$ cat src/rtl/axi4_lite_reg_file.sv
// AXI4-Lite slave register file: DEPTH word registers with byte-strobed writes,
// optional read-only registers sourced from fabric, OKAY/SLVERR/DECERR responses.
module axi4_lite_reg_file #(
  parameter int unsigned                      ADDR_W     = 16,
  parameter int unsigned                      DATA_BYTES = 4,
  parameter int unsigned                      DEPTH      = 8,
  parameter logic [DEPTH-1:0]                 RO_MASK    = '0,
  parameter logic [DEPTH*DATA_BYTES*8-1:0]    RESET_VAL  = '0
) (
  input  logic                            aclk,
  input  logic                            aresetn,
  // AW channel
  input  logic [ADDR_W-1:0]               s_awaddr_i,
  input  logic [2:0]                      s_awprot_i,
  input  logic                            s_awvalid_i,
  output logic                            s_awready_o,
  // W channel
  input  logic [DATA_BYTES*8-1:0]         s_wdata_i,
  input  logic [DATA_BYTES-1:0]           s_wstrb_i,
  input  logic                            s_wvalid_i,
  output logic                            s_wready_o,
  // B channel
  output logic [1:0]                      s_bresp_o,
  output logic                            s_bvalid_o,
  input  logic                            s_bready_i,
  // AR channel
  input  logic [ADDR_W-1:0]               s_araddr_i,
  input  logic [2:0]                      s_arprot_i,
  input  logic                            s_arvalid_i,
  output logic                            s_arready_o,
  // R channel
  output logic [DATA_BYTES*8-1:0]         s_rdata_o,
  output logic [1:0]                      s_rresp_o,
  output logic                            s_rvalid_o,
  input  logic                            s_rready_i,
  // Fabric side
  output logic [DEPTH*DATA_BYTES*8-1:0]   reg_q,
  input  logic [DEPTH*DATA_BYTES*8-1:0]   reg_in,
  output logic [DEPTH-1:0]                wr_pulse,
  // FSM observation
  output logic [2:0]                      wr_state_o,
  output logic [1:0]                      rd_state_o
);

  // Handshake rule on every channel: a transfer happens on the rising edge where
  // valid and ready are both 1; a source holds valid and payload stable until then.

  localparam int unsigned DW    = DATA_BYTES * 8;
  localparam int unsigned OFF_W = $clog2(DATA_BYTES);
  localparam int unsigned IDX_W = ADDR_W - OFF_W;

  localparam logic [1:0] RESP_OKAY   = 2'b00;
  localparam logic [1:0] RESP_SLVERR = 2'b10;
  localparam logic [1:0] RESP_DECERR = 2'b11;

  typedef enum logic [2:0] {
    W_INIT    = 3'd0,
    W_IDLE    = 3'd1,
    W_WAIT_W  = 3'd2,
    W_WAIT_AW = 3'd3,
    W_RESP    = 3'd4
  } wr_state_e;

  typedef enum logic [1:0] {
    R_INIT = 2'd0,
    R_IDLE = 2'd1,
    R_RESP = 2'd2
  } rd_state_e;

  wr_state_e wr_state_q, wr_state_d;
  rd_state_e rd_state_q, rd_state_d;

  logic [DEPTH-1:0][DW-1:0] regs_q;
  logic [ADDR_W-1:0]        awaddr_q;
  logic [DW-1:0]            wdata_q;
  logic [DATA_BYTES-1:0]    wstrb_q;
  logic [1:0]               bresp_q;
  logic [DEPTH-1:0]         wr_pulse_q;
  logic [DW-1:0]            rdata_q;
  logic [1:0]               rresp_q;

  logic aw_hs, w_hs, ar_hs, commit;

  // Commit-time view: whichever of AW/W arrives on this edge is used directly.
  logic [ADDR_W-1:0]     c_addr;
  logic [DW-1:0]         c_data;
  logic [DATA_BYTES-1:0] c_strb;
  logic [IDX_W-1:0]      c_idx;
  logic                  c_in_range;
  logic                  c_is_ro;
  logic [DEPTH-1:0]      wsel;

  logic [IDX_W-1:0] r_idx;
  logic             r_in_range;
  logic [DW-1:0]    r_data;

  // ---------------- write FSM ----------------
  always_ff @(posedge aclk or negedge aresetn) begin
    if (!aresetn) begin
      wr_state_q <= W_INIT;
    end else begin
      wr_state_q <= wr_state_d;
    end
  end

  always_comb begin
    wr_state_d = wr_state_q;
    commit     = 1'b0;
    case (wr_state_q)
      W_INIT: wr_state_d = W_IDLE;
      W_IDLE: begin
        if (aw_hs && w_hs) begin
          wr_state_d = W_RESP;
          commit     = 1'b1;
        end else if (aw_hs) begin
          wr_state_d = W_WAIT_W;
        end else if (w_hs) begin
          wr_state_d = W_WAIT_AW;
        end
      end
      W_WAIT_W: begin
        if (w_hs) begin
          wr_state_d = W_RESP;
          commit     = 1'b1;
        end
      end
      W_WAIT_AW: begin
        if (aw_hs) begin
          wr_state_d = W_RESP;
          commit     = 1'b1;
        end
      end
      W_RESP: begin
        if (s_bready_i) begin
          wr_state_d = W_IDLE;
        end
      end
      default: wr_state_d = W_INIT;
    endcase
  end

  always_comb begin
    s_awready_o = (wr_state_q == W_IDLE) || (wr_state_q == W_WAIT_AW);
    s_wready_o  = (wr_state_q == W_IDLE) || (wr_state_q == W_WAIT_W);
    s_bvalid_o  = (wr_state_q == W_RESP);
  end

  assign aw_hs = s_awvalid_i && s_awready_o;
  assign w_hs  = s_wvalid_i && s_wready_o;

  always_comb begin
    c_addr     = aw_hs ? s_awaddr_i : awaddr_q;
    c_data     = w_hs ? s_wdata_i : wdata_q;
    c_strb     = w_hs ? s_wstrb_i : wstrb_q;
    c_idx      = c_addr[ADDR_W-1:OFF_W];
    c_in_range = (32'(c_idx) < DEPTH);
    c_is_ro    = 1'b0;
    wsel       = '0;
    for (int i = 0; i < DEPTH; i++) begin
      if (c_idx == IDX_W'(i)) begin
        c_is_ro = RO_MASK[i];
        wsel[i] = ~RO_MASK[i];
      end
    end
  end

  // RO slices stay at zero; their visible value comes from reg_in on reads.
  always_ff @(posedge aclk or negedge aresetn) begin
    if (!aresetn) begin
      for (int i = 0; i < DEPTH; i++) begin
        regs_q[i] <= RO_MASK[i] ? {DW{1'b0}} : RESET_VAL[i*DW +: DW];
      end
      awaddr_q   <= '0;
      wdata_q    <= '0;
      wstrb_q    <= '0;
      bresp_q    <= RESP_OKAY;
      wr_pulse_q <= '0;
    end else begin
      if (aw_hs) begin
        awaddr_q <= s_awaddr_i;
      end
      if (w_hs) begin
        wdata_q <= s_wdata_i;
        wstrb_q <= s_wstrb_i;
      end
      wr_pulse_q <= commit ? wsel : '0;
      if (commit) begin
        if (!c_in_range) begin
          bresp_q <= RESP_DECERR;
        end else if (c_is_ro) begin
          bresp_q <= RESP_SLVERR;
        end else begin
          bresp_q <= RESP_OKAY;
        end
        for (int i = 0; i < DEPTH; i++) begin
          if (wsel[i]) begin
            for (int b = 0; b < DATA_BYTES; b++) begin
              if (c_strb[b]) begin
                regs_q[i][b*8 +: 8] <= c_data[b*8 +: 8];
              end
            end
          end
        end
      end
    end
  end

  // ---------------- read FSM ----------------
  always_ff @(posedge aclk or negedge aresetn) begin
    if (!aresetn) begin
      rd_state_q <= R_INIT;
    end else begin
      rd_state_q <= rd_state_d;
    end
  end

  always_comb begin
    rd_state_d = rd_state_q;
    case (rd_state_q)
      R_INIT: rd_state_d = R_IDLE;
      R_IDLE: begin
        if (ar_hs) begin
          rd_state_d = R_RESP;
        end
      end
      R_RESP: begin
        if (s_rready_i) begin
          rd_state_d = R_IDLE;
        end
      end
      default: rd_state_d = R_INIT;
    endcase
  end

  always_comb begin
    s_arready_o = (rd_state_q == R_IDLE);
    s_rvalid_o  = (rd_state_q == R_RESP);
  end

  assign ar_hs = s_arvalid_i && s_arready_o;

  always_comb begin
    r_idx      = s_araddr_i[ADDR_W-1:OFF_W];
    r_in_range = (32'(r_idx) < DEPTH);
    r_data     = '0;
    for (int i = 0; i < DEPTH; i++) begin
      if (r_idx == IDX_W'(i)) begin
        r_data = RO_MASK[i] ? reg_in[i*DW +: DW] : regs_q[i];
      end
    end
  end

  // regs_q is sampled before any same-edge commit lands, so a colliding read
  // returns the pre-write value.
  always_ff @(posedge aclk or negedge aresetn) begin
    if (!aresetn) begin
      rdata_q <= '0;
      rresp_q <= RESP_OKAY;
    end else if (ar_hs) begin
      rdata_q <= r_data;
      rresp_q <= r_in_range ? RESP_OKAY : RESP_DECERR;
    end
  end

  // ---------------- outputs ----------------
  assign s_bresp_o  = bresp_q;
  assign s_rdata_o  = rdata_q;
  assign s_rresp_o  = rresp_q;
  assign reg_q      = regs_q;
  assign wr_pulse   = wr_pulse_q;
  assign wr_state_o = wr_state_q;
  assign rd_state_o = rd_state_q;

  // Protection bits and byte-offset address bits carry no meaning here.
  logic unused_ok;
  assign unused_ok = ^{s_awprot_i, s_arprot_i, s_awaddr_i, s_araddr_i};

endmodule

$ cat config.mk
export PLATFORM = asap7
export DESIGN_NAME = axi4_lite_reg_file
export DESIGN_NICKNAME = d
export VERILOG_FILES = /design/src/rtl/axi4_lite_reg_file.sv
export SDC_FILE = /design/constraint.sdc
export NUM_CORES = 1
export LEC_CHECK = 0
export ABC_AREA = 1
export BUFFER_PORTS_ARGS = -buffer_cell BUFx2_ASAP7_75t_R
export CORE_MARGIN = 1
export CORE_UTILIZATION = 45
export CORNER = TC
export CTS_CLUSTER_DIAMETER = 15
export DETAILED_ROUTE_END_ITERATION = 6
export GPL_TIMING_DRIVEN = 1
export PLACE_DENSITY = 0.8
export RECOVER_POWER = 50
export SKIP_CTS_REPAIR_TIMING = 1
export SLEW_MARGIN = 20
export SYNTH_ARGS = -nofsm -noshare
export SYNTH_HDL_FRONTEND = slang
export SYNTH_SLANG_ARGS = --single-unit
$ cat constraint.sdc
# times in ps, capacitances in fF
create_clock -name aclk -period 514 [get_ports aclk]
set_input_delay 51.4 -clock aclk [delete_from_list [all_inputs] [get_ports aclk]]
set_output_delay 51.4 -clock aclk [all_outputs]
set_load 2 [all_outputs]
==> reports/results.md, run 1 <==
| Parameter | This run |
|:---|:---|
| Sequential area share after synthesis | 39.55% |
| Total power density per cell area | 6995 mW/mm^2 |
| Net Switching | 1.408 mW |
| Antenna Nets Post-Route | 0 |
| Fraction of synthesized cell area taken by the top area cell type | 39.55% |
| H-tree depth | 1 |
| Depth of the worst register-to-register path | 12 |
| Port Buffers | 380 |
| Max Clock Skew | 10.81 ps |
| Power consumption | 2.746 mW |
| Number of maximum-capacitance violations | 1 |
| Hold Path Cell Cnt | 5 |
| M4 WL | 1.659 mm |
| Reg2reg start | wr_state_o[0]$_DFFE_PN0P_ |
| Critical Path End Type | register |
| Fraction of the mapped netlist area in adder cells | 0% |
| Final antenna diode count | 0 |
| Hold Violations, Final | 0 |
| Setup slack of the most critical reg-to-reg path | 11 ps |
| Share of synthesized cell area in and, or, nand and nor gates | 29.04% |
| Cell with the most instances after synthesis | OAI21x1 |
| Part of the power in registers | 26.4% |
| Part of the power in the clock network | 23.5% |
| Gate power share | 50.2% |
| Top area cells in the synthesized netlist | DFFASRHQNx1, OAI21x1, NAND3x1 |
| Total of fill cells in the finished design | 3,790 |
| Via count of the first global-routing pass | 21,480 |
| Iteration-0 DRC count of the detailed router | 432 |
| Per-cell routed wire length | 2.892 microns |
| Reg2reg end | reg_q[242]$_DFFE_PN0P_ |
| Kind of critical path | reg -> reg |
| Core Region | 746.6 sq um |
| Num rows | 101 |
| Slew Viols, Final | 196 |
| Post-placement worst setup slack | 0.1403 ps |
| Part of the cycle the worst path needs | 97.84% |
| Timing startpoint of the critical path | wr_state_o[0]$_DFFE_PN0P_ |
| Pin count of the biggest net entering global routing | 104 |
| TritonCTS clock tree | done |
| All-layer global routing usage | 12.96% |
| Clock Tree Buf Depth | 3 |
| Compound-cell area share of the yosys netlist | 21.09% |
| Clock sinks | 353 |
| Minimum clock period | 502.9 ps |
| Final routed wirelength across all metal layers | 9.560 mm |
| Die span in y | 29.42 microns |
| Die outline area | 865.5 sq um |
| Netlist Area Pre-Place | 338.3 sq um |
| Total placed instance area | 380.9 sq um |
| Share of layout cells above drive strength 1 | 22.50% |
| Post-Route Setup TNS | 0 ps |
| Remaining global-route overflow | 0 |
| Transition at the pin with the smallest max-transition slack | 494.0 ps |
| Count of different cell masters after synthesis | 32 |
| Iteration count of the initial detailed-routing pass | 4 |
| Final count of negative-setup-slack endpoints | 0 |
| Xor/xnor share of the synthesized area | 0% |
| Post-route cell area | 392.6 sq um |
| Number of synthesis warnings | 1 |
| Global-route wire length before repair | 13.64 mm |
| Count of unresolved DRC violations after routing | 0 |
| Clock transition at the registers of the reported paths | 17 ps |
| Post-Synthesis Mean Instance Area | 0.1431 sq um |
| Maximum fanout encountered on the critical timing path | 72 |
| Worst rel slew slack | -54.39% |
| Flops & latches, synth | 353 |
| Cts bufs inserted | 22 |
| Top-Level Pins | 647 |
| Weighted congestion at the end of routability-driven global placement | 0.5892 |
| Switching power share of the total | 51.25% |
| Most frequent cells after synthesis | OAI21x1, DFFASRHQNx1, INVx1 |
| Relative area change from synthesis to final layout | 16.04% |
| Number of instances in the synthesized netlist | 2,365 |
| Synth async-reset ratio | 100.0% |
| Mean number of vias per cell | 7.526 |
| Largest family of logic cells by synthesized area | simple AND/OR/NAND/NOR gates |
| Max Freq | 1988 MHz |
| Failing checks | max-capacitance violations, max-slew violations |
| Die width | 29.42 microns |
| Top layer in use | M7 |
| Static power due to leakage | 305.6 nW |
| Nets | 3,376 |
| Total vias in the final route | 24,880 |
| Cell type with the largest total area after synthesis | DFFASRHQNx1 |
| Routed length on M3 | 4.325 mm |
| Run status | finished, violations left |
| Int Pwr | 1.339 mW |
| Clock tree root buffer cell | BUFx8 |
| CP required | 596 ps |
| Worst-case vdd ir drop | 6369 uV |
| DP HPWL | 6.980 mm |
| Starting density of the core | 45.32% |
| Endpoint of the worst setup timing path | reg_q[242]$_DFFE_PN0P_ |
| Unrepaired setup endpoints after global routing | no |
| Least setup slack across all paths after layout | 11.10 ps |
| Top_reg_cell synth | DFFASRHQNx1 |
| CP startpoint kind | register |
| Length of routed wiring on M2 | 3.341 mm |
| Hold Path Class | in -> reg |
| Critical path data arrival time | 585 ps |
| Clock insertion delay at the later pin of the skew report | 96 ps |
| Final design utilization | 52.59% |
==> through the flow <==
step                std cells  hold slack [ps]
finish                   3306            4.416
global route             3306            2.713
CTS                      3270           -35.61
detailed placement       3232            60.08
global placement         3232            59.19
floorplan                2717            30.24
==> cell families (layout without fill, tap and decap cells) <==
| logic type | after synthesis | count (layout) |
|---|---|---|
| AOI/OAI and AO/OA | 628 | 628 |
| buffers and inverters | 555 | 891 |
| DFF | 353 | 353 |
| other | 1 | 353 |
| and+or+nand+nor | 828 | 828 |
==> registers in the layout (all words and copies together), names as in the netlist <==
register / count
wr_pulse: 8
awaddr_q: 14
wr_state_o: 3
s_rdata_o: 32
reg_q: 256
wdata_q: 32
s_bresp_o: 1
rd_state_o: 2
wstrb_q: 4
s_rresp_o: 1
==> cell type report <==
cell class	count	area, sq um	share of cell area [%]
clock buffer	28	7.829	1.994
clock inverter	10	1.371	0.3491
inverter	349	15.60	3.974
multi-input combinational	1456	169.6	43.20
sequential	353	133.8	34.08
tap	253	7.377	1.879
tie	353	15.44	3.933
timing repair buffer	504	41.58	10.59
==> layout by cell type (no fill, tap or decap) <==
cell / n
BUFx16f: 20
AOI22x1: 1
BUFx24: 2
OR4x1: 3
CKINVDCx11: 1
INVx2: 2
NOR3x1: 2
INVx3: 11
NAND2x1: 320
CKINVDCx5p33: 1
NAND3x2: 9
BUFx8: 3
AND2x2: 13
NAND2x2: 28
OA21x2: 69
AND4x1: 4
AND3x1: 18
BUFx10: 12
NOR2x1: 122
DFFASRHQNx1: 353
BUFx3: 45
TIEHIx1: 353
BUFx2: 417
AO21x1: 38
NOR2x2: 15
AO22x1: 1
INVx1: 338
INVx4: 3
BUFx6f: 33
INVx5: 3
AOI21x1: 96
OAI22x1: 6
OR3x1: 3
OAI21x1: 417
NAND3x1: 291
==> critical path, cell delays in order, from the launching register on <==
cell and delay (ps):
DFFASRHQNx1 80, INVx5 18, NAND2x2 31, NOR2x1 31, NOR2x1 26, NOR2x2 19
BUFx24 35, NAND2x1 33, OA21x2 33, INVx3 23, BUFx24 39, NAND3x1 36
NAND2x1 12
==> layer usage <==
layer,up-vias,GRT usage [%]
M7,-,0
M6,2,0
M5,2,1.658
M4,220,5.919
M3,2113,24.46
M2,14030,31.94
M1,8510,-
==> power groups by stage <==
| stage | combinational, mW | clock [mW] | sequential [mW] |
|---|---|---|---|
| 2_1_floorplan | 1.18 | 0 | 0.732 |
| 3_3_place_gp | 1.36 | 0 | 0.738 |
| 3_5_place_dp | 1.36 | 0 | 0.739 |
| 4_1_cts | 1.37 | 0.645 | 0.726 |
| 5_1_grt | 1.43 | 0.666 | 0.728 |
| 6_report | 1.38 | 0.644 | 0.724 |
==> how the worst min path moves through the flow <==
stage,start,to,slack [ps]
3_3_place_gp,awaddr_q[2]$_DFF_PN0_,awaddr_q[2]$_DFF_PN0_,59
5_1_grt,s_awaddr_i[8],awaddr_q[8]$_DFF_PN0_,3
2_1_floorplan,aresetn,awaddr_q[10]$_DFF_PN0_,30
4_1_cts,aresetn,wdata_q[29]$_DFF_PN0_,-36
6_report,s_awaddr_i[10],awaddr_q[10]$_DFF_PN0_,4
3_5_place_dp,awaddr_q[2]$_DFF_PN0_,awaddr_q[2]$_DFF_PN0_,60
Note: power is estimated with default switching activity, not from simulation.
==> run 2: changes to the inputs <==
- GPL_ROUTABILITY_DRIVEN: unset -> 0
- REMOVE_ABC_BUFFERS: unset -> 1
==> reports/results.md, run 2 (synthesis gave the netlist of run 1 again) <==
| Parameter | This run |
|:---|:---|
| H-tree depth | 1 |
| Clock tree root buffer cell | BUFx8 |
| Hold Violations, Final | 0 |
| Int Pwr | 1.272 mW |
| Final routed wirelength across all metal layers | 9.187 mm |
| Pin count of the biggest net entering global routing | 91 |
| Relative area change from synthesis to final layout | 15.68% |
| Global-route wire length before repair | 13.30 mm |
| Iteration count of the initial detailed-routing pass | 5 |
| Hold Path Cell Cnt | 5 |
| Power consumption | 2.630 mW |
| Switching power share of the total | 51.65% |
| Total power density per cell area | 6720 mW/mm^2 |
| Critical path data arrival time | 565 ps |
| Worst rel slew slack | -16.80% |
| Setup slack of the most critical reg-to-reg path | 17 ps |
| Transition at the pin with the smallest max-transition slack | 373.8 ps |
| Total vias in the final route | 24,730 |
| Post-Route Setup TNS | 0 ps |
| Depth of the worst register-to-register path | 12 |
| Part of the cycle the worst path needs | 96.64% |
| Clock sinks | 353 |
| Antenna Nets Post-Route | 0 |
| Commonest cells after routing, fill and taps aside | OAI21x1, BUFx2, DFFASRHQNx1, TIEHIx1, INVx1 |
| Hold endpoint | awaddr_q[14]$_DFF_PN0_ |
| Nets | 3,377 |
| Kind of critical path | reg -> reg |
| Via count of the first global-routing pass | 21,770 |
| Max Clock Skew | 11.91 ps |
| Clock insertion delay at the later pin of the skew report | 96 ps |
| Final count of negative-setup-slack endpoints | 0 |
| Per-cell routed wire length | 2.781 microns |
| Core Region | 746.6 sq um |
| DP HPWL | 6.522 mm |
| Most frequent standard cell in the layout excluding fill and tap cells | OAI21x1 |
| Number of maximum-capacitance violations | 0 |
| Cts bufs inserted | 21 |
| Crit-path most repeated cell | NOR2x2 |
| Part of the power in registers | 27.5% |
| Worst hold slack | 0.9623 ps |
| Mean number of vias per cell | 7.486 |
| Maximum fanout encountered on the critical timing path | 14 |
| Net Switching | 1.358 mW |
| Largest incremental delay on the critical path | 80 ps |
| Cell breakdown of the critical path | NAND2x2, NOR2x2, NAND2x2, OAI21x1, NAND2x1, NOR2x2, INVx3, NOR2x2, NAND3x2, BUFx3, OAI21x1, NAND2x1 |
| Post-placement worst setup slack | 24.23 ps |
| Gate power share | 49.8% |
| Total placed instance area | 381.2 sq um |
| Iteration-0 DRC count of the detailed router | 495 |
| Reg2reg start | wr_state_o[2]$_DFFE_PN0P_ |
| Die width | 29.42 microns |
| Worst-case vdd ir drop | 8480 uV |
| Share of layout cells above drive strength 1 | 22.43% |
| Clock Tree Buf Depth | 3 |
| Slowest stage cell on the critical path | DFFASRHQNx1 |
| All-layer global routing usage | 12.48% |
| Die span in y | 29.42 microns |
| Die outline area | 865.5 sq um |
| Clock transition at the registers of the reported paths | 17 ps |
| Count of unresolved DRC violations after routing | 0 |
| CP required | 582 ps |
| Static power due to leakage | 306.8 nW |
| Minimum clock period | 496.7 ps |
| Starting density of the core | 45.32% |
| Num rows | 101 |
| Failing checks | max-slew violations |
| Slew Viols, Final | 73 |
| Worst hold path startpoint | s_awaddr_i[14] |
| Number of flip-flops under the largest register name | 256 |
| Total of fill cells in the finished design | 3,704 |
| Remaining global-route overflow | 0 |
| Run status | finished, violations left |
| Part of the power in the clock network | 22.7% |
| Port Buffers | 380 |
| CP startpoint kind | register |
| TritonCTS clock tree | done |
| Top-Level Pins | 647 |
| Critical Path End Type | register |
| Least setup slack across all paths after layout | 17.29 ps |
| Hold Path Class | in -> reg |
| Max Freq | 2013 MHz |
| Unrepaired setup endpoints after global routing | no |
| Reg2reg end | reg_q[15]$_DFFE_PN0P_ |
| Post-route cell area | 391.4 sq um |
| Final antenna diode count | 0 |
-- run 2: per-layer routing --
layer  vias up  wire length [microns]  global-route usage [%]
M7           -                      0                       0
M1        8508                      -                       -
M3        2283                   4450                   25.27
M6           2                      0                       0
M2       13680                   2798                   28.45
M4         250                   1699                   5.630
M5           2                    238                   1.871
-- run 2: cell type report --
type,instances,area (sq um),area share (%)
sequential,353,133.8,34.19
timing repair buffer,506,41.55,10.62
clock buffer,27,7.275,1.859
tap,253,7.377,1.885
clock inverter,6,0.7290,0.1863
inverter,349,15.60,3.986
tie,353,15.44,3.945
multi-input combinational,1456,169.6,43.33
-- run 2: how the worst max path moves through the flow --
stage | startpoint | to | slack, ps | cells after the start
floorplan | wr_state_o[0]$_DFFE_PN0P_ | reg_q[185]$_DFFE_PN0P_ | -506 | 9
global placement | wr_state_o[2]$_DFFE_PN0P_ | reg_q[125]$_DFFE_PN0P_ | 25 | 12
detailed placement | wr_state_o[0]$_DFFE_PN0P_ | reg_q[125]$_DFFE_PN0P_ | 24 | 13
CTS | wr_state_o[2]$_DFFE_PN0P_ | reg_q[118]$_DFFE_PN0P_ | 19 | 12
global route | wr_state_o[0]$_DFFE_PN0P_ | reg_q[212]$_DFFE_PN0P_ | 3 | 13
finish | wr_state_o[2]$_DFFE_PN0P_ | reg_q[15]$_DFFE_PN0P_ | 17 | 12
-- run 2: power groups by stage --
stage	clock network, mW	registers (mW)	logic (mW)
floorplan	0	0.735	0.979
global placement	0	0.736	1.30
detailed placement	0	0.737	1.30
CTS	0.598	0.724	1.30
global route	0.622	0.727	1.36
finish	0.598	0.723	1.31
-- run 2: per-stage QoR --
step | utilization [%] | instances
global route | 52.42 | 3303
detailed placement | 51.06 | 3240
global placement | 51.00 | 3237
finish | 52.42 | 3303
CTS | 52.14 | 3273
floorplan | - | 2511
-- run 2: worst max-delay path, delay by kind of cell, from the launching register on --
family	cells	cell delay (ps)
compound gates	2	36
flops	1	80
buf+inv	2	65
simple gates	8	274
==> run 3: changes to the inputs <==
- CAP_MARGIN: unset -> 20
- CORE_ASPECT_RATIO: unset -> 1.1
- clock period: 514 -> 610 ps (I/O delays scaled with it)
==> reports/results.md, run 3 (synthesis gave the netlist of run 1 again) <==
| Parameter | This run |
|:---|:---|
| Run status | finished, violations left |
| Failing checks | max-slew violations |
| Per-cell routed wire length | 2.829 microns |
| Clock transition at the registers of the reported paths | 16 ps |
| Unrepaired setup endpoints after global routing | no |
| DP HPWL | 6.362 mm |
| Number of flip-flops under the largest register name | 256 |
| Clock tree root buffer cell | BUFx8 |
| Final routed wirelength across all metal layers | 9.266 mm |
| Num rows | 106 |
| Via count of the first global-routing pass | 21,600 |
| Part of the cycle the worst path needs | 89.24% |
| Total vias in the final route | 24,660 |
| Clock Tree Buf Depth | 3 |
| Number of buffers and inverters on the critical path | 3 |
| Top-Level Pins | 647 |
| Worst hold path startpoint | s_awaddr_i[7] |
| Die outline area | 865.6 sq um |
| Transition at the pin with the smallest max-transition slack | 465.2 ps |
| Power consumption | 2.255 mW |
| Largest incremental delay on the critical path | 88 ps |
| Setup slack of the most critical reg-to-reg path | 66 ps |
| Cell breakdown of the critical path | INVx5, NAND2x2, NOR2x1, NAND2x2, OAI21x1, NAND2x1, NOR2x2, INVx3, NOR2x2, NAND3x2, BUFx3, OAI21x1, NAND2x1 |
| Core Region | 746.5 sq um |
| Worst rel slew slack | -45.37% |
| Post-Route Setup TNS | 0 ps |
| Post-route cell area | 387.7 sq um |
| Reg2reg start | wr_state_o[0]$_DFFE_PN0P_ |
| Final count of negative-setup-slack endpoints | 0 |
| Worst hold slack | 5.791 ps |
| Clock sinks | 353 |
| Total of fill cells in the finished design | 3,674 |
| Global-route wire length before repair | 13.38 mm |
| Static power due to leakage | 296.4 nW |
| Placed instance count | 3,223 |
| Remaining global-route overflow | 0 |
| Total placed instance area | 377.9 sq um |
| Die span in y | 30.76 microns |
| Kind of critical path | reg -> reg |
| Relative area change from synthesis to final layout | 14.60% |
| Minimum clock period | 544.4 ps |
| Count of unresolved DRC violations after routing | 0 |
| Maximum fanout encountered on the critical timing path | 20 |
| Die width | 28.14 microns |
| Share of layout cells above drive strength 1 | 21.27% |
| Slowest stage cell on the critical path | DFFASRHQNx1 |
| Clock insertion delay at the later pin of the skew report | 96 ps |
| CP startpoint kind | register |
| Sequential cell area in the final layout | 133.8 sq um |
| Number of maximum-capacitance violations | 0 |
| Critical path data arrival time | 614 ps |
| Number of gates on the worst path with buffers counted | 13 |
| Iteration count of the initial detailed-routing pass | 4 |
| All-layer global routing usage | 12.58% |
| Port Buffers | 380 |
| CP required | 679 ps |
| Cts bufs inserted | 22 |
| Hold Path Class | in -> reg |
| Antenna Nets Post-Route | 0 |
| Slew Viols, Final | 239 |
| Depth of the worst register-to-register path | 13 |
| Hold Violations, Final | 0 |
| Final antenna diode count | 0 |
| Max Clock Skew | 9.498 ps |
| TritonCTS clock tree | done |
| Top cell family by delay on the critical path | simple AND/OR/NAND/NOR gates |
| Commonest cells after routing, fill and taps aside | OAI21x1, BUFx2, DFFASRHQNx1, TIEHIx1, INVx1 |
| Most frequent standard cell in the layout excluding fill and tap cells | OAI21x1 |
| Worst-case vdd ir drop | 5470 uV |
| Pin count of the biggest net entering global routing | 115 |
| Hold Path Cell Cnt | 5 |
| Mean number of vias per cell | 7.530 |
| Nets | 3,332 |
| Total power density per cell area | 5816 mW/mm^2 |
| Critical Path End Type | register |
| Reg2reg end | reg_q[177]$_DFFE_PN0P_ |
| Max Freq | 1837 MHz |
| Multi-input gate area | 169.4 sq um |
| H-tree depth | 1 |
| Starting density of the core | 45.32% |
| Iteration-0 DRC count of the detailed router | 429 |
| Non-filler cells, final | 3,275 |
| Hold endpoint | awaddr_q[7]$_DFF_PN0_ |
-- run 3: cell count changes in the layout (fill, tap and decap cells not counted), moves of 2 or more --
cell        change
BUFx3          -13
BUFx2           -6
NOR2x1          +2
BUFx8           -2
BUFx16f         +2
CKINVDCx10      +2
NOR2x2          -2
BUFx6f         -29
BUFx10          +6
-- run 3: worst max path at each step --
stage | slack [ps] | to | from
3_3_place_gp | 105 | reg_q[76]$_DFFE_PN0P_ | wr_state_o[0]$_DFFE_PN0P_
5_1_grt | 44 | reg_q[177]$_DFFE_PN0P_ | wr_state_o[0]$_DFFE_PN0P_
2_1_floorplan | -410 | reg_q[185]$_DFFE_PN0P_ | wr_state_o[0]$_DFFE_PN0P_
6_report | 66 | reg_q[177]$_DFFE_PN0P_ | wr_state_o[0]$_DFFE_PN0P_
4_1_cts | 97 | reg_q[189]$_DFFE_PN0P_ | wr_state_o[0]$_DFFE_PN0P_
3_5_place_dp | 101 | reg_q[189]$_DFFE_PN0P_ | wr_state_o[0]$_DFFE_PN0P_
-- run 3: through the flow --
stage / utilization, % / worst slack (ps)
global route: 51.94 / 43.55
global placement: 50.63 / 104.8
finish: 51.94 / 65.63
CTS: 51.89 / 96.79
floorplan: - / -409.9
detailed placement: 50.63 / 101.0
-- run 3: where the power goes --
group          internal, mW  leakage [nW]  switching (mW)
Clock                 0.292          13.8           0.264
Sequential            0.574          52.5          0.0366
Combinational         0.236           230           0.851
Total                  1.10           296            1.15
-- run 3: area by class of cell --
type / count / area share, %
tie cells: 353 / 3.982
flip-flops and latches: 353 / 34.51
clock buffers: 32 / 2.147
well taps: 266 / 2.000
inverters: 349 / 4.023
clock inverters: 6 / 0.2745
multi-input cells: 1456 / 43.69
repair buffers: 460 / 9.367
-- run 3: worst min-delay path: stages --
cell	delay (ps)
BUFx2	15
INVx1	12
NAND2x2	9
OAI21x1	8
INVx1	9
-- run 3: layer usage --
metal  routed length (microns)  track usage (%)
M2                        2951            29.01
M3                        4453            25.48
M4                        1637            5.334
M5                         224            1.748
M6                           0                0
M7                           0                0
